--- src/rtl/deleted_node_streamer_pkg.sv ---
// Shared types and sizing helpers for the deleted-node streamer.
package deleted_node_streamer_pkg;

  typedef enum logic [1:0] {
    IDLE   = 2'd0,
    STREAM = 2'd1,
    FINISH = 2'd2
  } state_e;

  function automatic int count_width(input int n);
    return $clog2(n + 1);
  endfunction

  function automatic int addr_width(input int n);
    return (n > 1) ? $clog2(n) : 1;
  endfunction

endpackage

--- src/rtl/deleted_node_streamer_store.sv ---
// Register array of deleted node IDs: one write port, one combinational indexed read port.
module deleted_node_store
  import deleted_node_streamer_pkg::*;
#(
  parameter int DEPTH      = 8,
  parameter int DATA_WIDTH = 8,
  parameter int AW         = addr_width(DEPTH)
) (
  input  logic                  clk,
  input  logic                  rst,
  input  logic                  wr_en,
  input  logic [AW-1:0]         wr_idx,
  input  logic [DATA_WIDTH-1:0] wr_data,
  input  logic [AW-1:0]         rd_idx,
  output logic [DATA_WIDTH-1:0] rd_data
);

  logic [DATA_WIDTH-1:0] mem_q [DEPTH];

  // Empty slots read as all-ones so a stale read is easy to spot.
  always_ff @(posedge clk or posedge rst) begin
    if (rst) begin
      for (int i = 0; i < DEPTH; i++) begin
        mem_q[i] <= '1;
      end
    end else if (wr_en) begin
      mem_q[wr_idx] <= wr_data;
    end else begin
      mem_q <= mem_q;
    end
  end

  assign rd_data = mem_q[rd_idx];

endmodule

--- src/rtl/deleted_node_streamer.sv ---
// Records deleted node IDs, then streams them out in write order over a valid/ready port.
module deleted_node_streamer
  import deleted_node_streamer_pkg::*;
#(
  parameter int max_deletions = 8,
  parameter int DATA_WIDTH    = 8,
  parameter int CW            = count_width(max_deletions),
  parameter int AW            = addr_width(max_deletions)
) (
  input  logic                  clk,
  input  logic                  rst,
  input  logic                  add,
  input  logic                  conn,
  input  logic [DATA_WIDTH-1:0] node_id,
  input  logic                  start,
  output logic                  out_valid,
  input  logic                  out_ready,
  output logic [DATA_WIDTH-1:0] out_node_id,
  output logic                  done,
  output logic [CW-1:0]         count,
  output logic                  full,
  output logic                  overflow
);

  state_e                state_q, state_d;
  logic [CW-1:0]         count_q, count_d;
  logic [AW-1:0]         rd_idx_q, rd_idx_d;
  logic                  out_valid_q, out_valid_d;
  logic [DATA_WIDTH-1:0] out_node_id_q, out_node_id_d;
  logic                  done_q, done_d;
  logic                  overflow_q, overflow_d;

  logic                  full_s;
  logic                  wr_en_s;
  logic [AW-1:0]         rd_addr_s;
  logic [DATA_WIDTH-1:0] rd_data_s;

  assign full_s = (count_q == CW'(max_deletions));

  deleted_node_store #(
    .DEPTH      (max_deletions),
    .DATA_WIDTH (DATA_WIDTH),
    .AW         (AW)
  ) u_store (
    .clk     (clk),
    .rst     (rst),
    .wr_en   (wr_en_s),
    .wr_idx  (count_q[AW-1:0]),
    .wr_data (node_id),
    .rd_idx  (rd_addr_s),
    .rd_data (rd_data_s)
  );

  always_comb begin
    state_d       = state_q;
    count_d       = count_q;
    rd_idx_d      = rd_idx_q;
    out_valid_d   = out_valid_q;
    out_node_id_d = out_node_id_q;
    done_d        = 1'b0;
    overflow_d    = overflow_q;
    wr_en_s       = 1'b0;
    rd_addr_s     = rd_idx_q + AW'(1);
    case (state_q)
      IDLE: begin
        rd_addr_s = '0;
        if (add && !conn) begin
          if (!full_s) begin
            wr_en_s = 1'b1;
            count_d = count_q + CW'(1);
          end else begin
            overflow_d = 1'b1;
          end
        end else begin
          count_d = count_q;
        end
        // A same-cycle write into an empty store must bypass straight to the output.
        if (start) begin
          rd_idx_d = '0;
          if (count_d != '0) begin
            state_d       = STREAM;
            out_valid_d   = 1'b1;
            out_node_id_d = (count_q == '0) ? node_id : rd_data_s;
          end else begin
            state_d = FINISH;
            done_d  = 1'b1;
          end
        end else begin
          state_d = IDLE;
        end
      end
      STREAM: begin
        if (out_ready) begin
          if (CW'(rd_idx_q) == count_q - CW'(1)) begin
            state_d     = FINISH;
            out_valid_d = 1'b0;
            done_d      = 1'b1;
          end else begin
            rd_idx_d      = rd_idx_q + AW'(1);
            out_node_id_d = rd_data_s;
          end
        end else begin
          state_d = STREAM;
        end
      end
      FINISH: begin
        state_d    = IDLE;
        count_d    = '0;
        overflow_d = 1'b0;
        rd_idx_d   = '0;
      end
      default: begin
        state_d     = IDLE;
        out_valid_d = 1'b0;
      end
    endcase
  end

  always_ff @(posedge clk or posedge rst) begin
    if (rst) begin
      state_q       <= IDLE;
      count_q       <= '0;
      rd_idx_q      <= '0;
      out_valid_q   <= 1'b0;
      out_node_id_q <= '0;
      done_q        <= 1'b0;
      overflow_q    <= 1'b0;
    end else begin
      state_q       <= state_d;
      count_q       <= count_d;
      rd_idx_q      <= rd_idx_d;
      out_valid_q   <= out_valid_d;
      out_node_id_q <= out_node_id_d;
      done_q        <= done_d;
      overflow_q    <= overflow_d;
    end
  end

  assign out_valid   = out_valid_q;
  assign out_node_id = out_node_id_q;
  assign done        = done_q;
  assign count       = count_q;
  assign full        = full_s;
  assign overflow    = overflow_q;

endmodule
--- config.mk ---
export PLATFORM = ihp-sg13g2
export DESIGN_NAME = deleted_node_streamer
export DESIGN_NICKNAME = d
export VERILOG_FILES = /design/src/rtl/deleted_node_streamer_pkg.sv /design/src/rtl/deleted_node_streamer_store.sv /design/src/rtl/deleted_node_streamer.sv
export SDC_FILE = /design/constraint.sdc
export NUM_CORES = 1
export LEC_CHECK = 0
export BUFFER_PORTS_ARGS = -buffer_cell sg13g2_buf_4
export CAP_MARGIN = 20
export CORE_MARGIN = 18
export CORE_UTILIZATION = 55
export DETAILED_ROUTE_END_ITERATION = 7
export PLACE_DENSITY = 0.77
export SLEW_MARGIN = 20
export SYNTH_ARGS = -nofsm -noshare
export SYNTH_HDL_FRONTEND = slang
export SYNTH_HIERARCHICAL = 1
export SYNTH_SLANG_ARGS = --single-unit
export TNS_END_PERCENT = 10
--- constraint.sdc ---
create_clock -name clk -period 4.7 [get_ports clk]
set_clock_uncertainty 0.15 [all_clocks]
set_input_delay 0.47 -clock clk [delete_from_list [all_inputs] [get_ports clk]]
set_output_delay 0.47 -clock clk [all_outputs]
set_load 0.02 [all_outputs]
; ---- Yosys cells after proc, flatten, opt, wreduce, memory -nomap -nowiden
; Index checks and enable logic that the tools add are counted.
[word_totals]
in_bits = 14
register_bits = 84
ramBits = 0
memories = 0
rom_bits = 0
latch_bits = 0
elab_cells = 91
[op_classes]
add_sub_neg = 3
n_reduce_logical = 13
n_eq_ne = 12
div = 0
shift = 0
n_bitwise = 3
multipliers = 0
muxes = 42
n_lt_le_gt_ge = 3
[ops]
columns = op, count
row1 = $bwmux 64, 1
row2 = $mux 8, 8
row3 = $bmux 8 s3, 1
row4 = $demux 8 s3, 1
row5 = $pmux 8 s2, 1
row6 = $ne 2x2->1 const B, 7
row7 = $mux 1, 13
row8 = $mux 3, 4
row9 = $mux 4, 3
row10 = $reduce_and 5->1, 2
row11 = $pmux 3 s3, 1
row12 = $ge 4x4->1 const B, 2
row13 = $mux 2, 4
row14 = $not 3->4, 2
row15 = $pmux 4 s2, 1
row16 = $add 4x1->4 const B, 1
row17 = $eq 3x4->1, 1
row18 = $eq 4x4->1 const B, 1
row19 = $logic_not 4->1, 1
row20 = $lt 4x1->1 const B, 1
row21 = $pmux 1 s2, 2
row22 = $pmux 2 s2, 1
row23 = $reduce_and 4->1, 1
row24 = $reduce_bool 2->1, 2
row25 = other kinds (13), 14

; ---- Logic depth before layout (Yosys ltp)
[depth]
word_depth = 10
depth_mapped = 10
mapped_depth_nobuf = 8

; ---- Cells and area by module
; Netlist, hierarchy kept.
[by_module_without_submodules]
columns = module, cells_each, area_each_um2, seq_area_each_um2, instances
row1 = deleted_node_store, 200, 5437.8, 3135.3, 1
row2 = deleted_node_streamer, 131, 2233.5, 979.8, 1

; ---- Worst setup path before layout
; Ideal clock, no wire load.
[synth_path]
path_type = input to register
start = input port add
end = register out_node_id_q[0] (netlist: out_node_id[0])
required_time_ns = 4.428
setup_ns = 0.122
setup_slack_ns = 3.068
path_buffers = 1
arrival_time_ns = 1.360
path_stages = 6
cell_sequence = nor2b_2 -> and4_1 -> nor3_2 -> a221oi_1 -> buf_4 -> mux2_1
[synth_between]
elab_chain_len = 6
[synth_rtl]
columns = element, line_no
row1 = from (decl), deleted_node_streamer.sv:12  ; input logic add,
row2 = $logic_and 1x1->1, deleted_node_streamer.sv:67  ; if (add && !conn) begin
row3 = $mux 4, deleted_node_streamer.sv:67
row4 = $mux 4, deleted_node_streamer.sv:64  ; case (state_q)
row5 = $reduce_bool 4->1, deleted_node_streamer.sv:80  ; if (count_d != '0) begin
row6 = $ne 2x2->1 (no source line), n/a
row7 = $reduce_and 5->1 (no source line), n/a
row8 = to (signal assigned), deleted_node_streamer.sv:133  ; out_node_id_q <= out_node_id_d;
row9 = to (decl), deleted_node_streamer.sv:29  ; logic [DATA_WIDTH-1:0] out_node_id_q, out_node_id_d;
; No other way between the ends. The select of a mux whose other input is x is not followed.
; A chain may end at the register's enable or synchronous reset.

; ---- Worst setup path in the final report
[layout_path]
start = register state_q[0]
end = register out_node_id_q[1] (netlist: out_node_id[1])
[layout_between]
elab_chain_len = 10
word_cells_on_any_way = 19
classes_between = eq/ne (5) / mux (10) / bitwise (1) / reduce/logical (3)
[layout_rtl]
columns = element, line_no
row1 = from (decl), deleted_node_streamer.sv:25  ; state_e state_q, state_d;
row2 = from (signal assigned), deleted_node_streamer.sv:129  ; state_q <= state_d;
row3 = $logic_not 2->1 *, deleted_node_streamer.sv:64
row4 = $mux 3 *, deleted_node_streamer.sv:64
row5 = net rd_addr_s[1], deleted_node_streamer.sv:35  ; logic [AW-1:0] rd_addr_s;
row6 = $not 3->4 (not written as such) *, deleted_node_streamer_store.sv:33  ; assign rd_data = mem_q[rd_idx];
row7 = $bmux 8 s3 *, deleted_node_streamer_store.sv:33
row8 = $mux 8 (not written as such) * (2 in a row), deleted_node_streamer_store.sv:33
row9 = net rd_data_s[1], deleted_node_streamer.sv:36  ; logic [DATA_WIDTH-1:0] rd_data_s;
row10 = $mux 8, deleted_node_streamer.sv:83  ; out_node_id_d = (count_q == '0) ? node_id : rd_data_s;
row11 = $mux 8, deleted_node_streamer.sv:80
row12 = $mux 8, deleted_node_streamer.sv:78  ; if (start) begin
row13 = $pmux 8 s2 *, deleted_node_streamer.sv:64
; Mark *: on every way through the listed nets, which the timed path passes. The rest lies on a longest branch. The select of a mux whose other input is x is not followed.

==> impl_metrics.csv <==
group,metric,value,unit
yosys,ys_seq_elements,84,
yosys,synth_area_leaders,"dfrbpq_1 (54%), mux2_1 (18%), mux4_1 (7.9%)",
power,powerDensity,344.3,nW/µm²
routing,wl,12.36,mm
final_layout,area_growth,10.26,%
timing,hold_violations,0,
timing,worst_slack,2.259,ns
floorplanning,start_util,0.5567,
critical_path,crit_buf_inv,2,
clocking,cts_hold_buf,0,
grt,grt_use_metal3,0.1247,
outcome,violations,"fanout limit",
yosys,yosysMostFrequentCell,"dfrbpq_1",
critical_path,crit_arrival,2.51,ns
grt,grt_overflow_total,0,
clocking,cts_tree,"built",
clocking,cts_resized,0,
yosys,synthTopCellsByCount,"dfrbpq_1 (84), mux2_1 (77), o21ai_1 (22), inv_1 (19), nand2_1 (17)",
timing,fin_tns_setup,0,ns
timing,drv_fanout,1,
yosys,synth_top_cell_by_area,"dfrbpq_1",
timing,timing.fmax,409.6,MHz
critical_path,path_class,"reg -> reg",
placed_design,gp_congestion,0.4581,
clocking,clock_latency,0.34,ns
floorplanning,chipHeight,154.1,µm
clocking,path_clk_slew,0.04,ns
critical_path,max_stage_delay,0.43,ns
timing,relSlewSlack,0.6626,
floorplanning,rows,31,
floorplanning,dieArea,23750,µm²
clocking,cts_sinks,84,
critical_path,critPathTopFamily,"simple AND/OR/NAND/NOR gates",
power,p_leak,0.3901,µW
grt,grt_busiest_layer,"Metal2",
routing,vias,2729,
routing,drt_iter0_markers,135,
clocking,postCtsSetupBuffers,0,
yosys,ys.flop_type,"dfrbpq_1",
job,drv_cap,0,
placed_design,hpwl,9.354,mm
yosys,synthCells,331,
placed_design,post-place-ws,2.263,ns
grt,grt_pass1_wl,19.79,mm
grt,use_metal2,0.1806,
timing,tightest_slew,0.8461,ns
yosys,synth_area,7671,µm²
critical_path,setup.worst_path.start_class,"flip-flop",
timing,whs,0.1440,ns
routing,viasPerCell,6.823,
grt,antenna_found_initial,0,
final_layout,drive_above_1_share,0.1500,
timing,fin_crit,2.441,ns
clocking,root_buffer,"buf_4",
final_layout,fin_cells,400,
timing,rsz0062_at_grt,"false",
final_layout,diodes,0,
clocking,clockBufferDepth,2,
outcome,outcome,"finished with violations",
timing,finalCritPeriodShare,0.5194,
routing,first_pass_iters,4,
clocking,htreeDepth,4,
yosys,ys_seq_area_frac,0.5364,
placed_design,place_inst,371,
clocking,numCtsBuffers,17,
timing,drv_slew,0,
grt,globalRoutemetal4Util,0.001166,
final_layout,final_nets,404,
critical_path,path_cells,"nor2_1 > nor2_1 > buf_1 > buf_1 > mux4_1 > nor2b_1 > a21oi_2 > mux2_1 > mux2_1",
yosys,yosysWarnings,4,
power,max-vdd-ir-drop,3.660,mV
yosys,postSynthAreaPerCell,23.18,µm²
yosys,synth_nets,345,
critical_path,crit_slowest_cell,"nor2_1",
final_layout,n_fill_cell,659,
critical_path,r2r_slack,2.26,ns
floorplanning,num_tap_cells,0,
critical_path,crit_required,4.77,ns
routing,wire_per_inst,30.90,µm
yosys,netlist.area_leader.share,0.5364,
grt,grt_pass1_vias,2964,
floorplanning,core,13780,µm²
critical_path,end_kind,"flip-flop",
grt,grt_max_degree,17,
min_path,hp-class,"in -> reg",
placed_design,portBuffers,29,
floorplanning,die_w,154.1,µm
routing,drcViolationCount,0,
floorplanning,io_pins,30,
routing,ant_nets,0,
critical_path,critPathMaxFanout,8,
grt,track_usage,0.07496,
yosys,synthDistinctLibCells,35,
timing,setup_viol,0,
cell usage in the layout (no fill, tap or decap), drive strengths merged:
cell type / instances
mux2: 77
o21ai: 22
nor2: 13
buf: 73
inv: 31
nand3: 3
nor3: 4
xor2: 1
nor4: 2
a22oi: 1
nand4: 2
and4: 1
a21o: 1
nand3b: 2
or2: 2
and3: 3
mux4: 16
and2: 5
nor2b: 12
nand2: 17
nand2b: 7
a221oi: 1
a21oi: 17
dfrbpq: 84
xnor2: 3
cells by family after synthesis:
logic type | after synthesis | share of synthesized area
xor gates and xnor gates | 4 | 0.007569
and+or+nand+nor | 73 | 0.09177
AOI/OAI and AO/OA | 42 | 0.05179
muxes | 93 | 0.2616
DFF | 84 | 0.5364
buffers and inverters | 35 | 0.05085
final cells by class:
type / count / area, µm² / share of cell area
clock buffers: 17 / 391.9 / 0.04633
clock inverters: 12 / 65.32 / 0.007722
repair buffers: 56 / 616.9 / 0.07293
multi-input cells: 212 / 3166 / 0.3743
flip-flops and latches: 84 / 4115 / 0.4865
inverters: 19 / 103.4 / 0.01223
through the flow:
step	utilization	instance area (µm²)	power, µW
final	0.6138	8459	2913
after global routing	0.6138	8459	3049
after CTS	0.6138	8459	2922
after detailed placement	0.5806	8002	2471
after global placement	0.5806	8002	2443
after floorplan	-	7671	2316
report_power, final:
part	internal, µW	switching (µW)
logic	624	393
clock network	264	189
registers	1330	114
final timing paths:
| check | depth (start not counted) | from | to |
|---|---|---|---|
| max | 9 | state_q[0] | out_node_id[1] |
| min | 2 | node_id[7] | u_store/mem_q[7] |
| max reg2reg | 9 | state_q[0] | out_node_id[1] |
| min reg2reg | 2 | overflow | overflow |
| max in group asynchronous | 5 | rst | u_store/mem_q[59] |
| min in group asynchronous | 2 | rst | u_store/mem_q[50] |
flip-flops by register name (all words and copies together) (netlist names):
register / count
overflow: 1
out_valid: 1
out_node_id: 8
state_q: 2
done: 1
rd_idx_q: 3
count: 4
u_store/mem_q: 64
layer usage:
layer | wire length (µm) | up-vias
Metal5 | 2 | -
Metal4 | 326 | 2
Metal1 | - | 1393
Metal3 | 5949 | 54
Metal2 | 6080 | 1280
No activity file was read; power rests on OpenSTA's default activity.
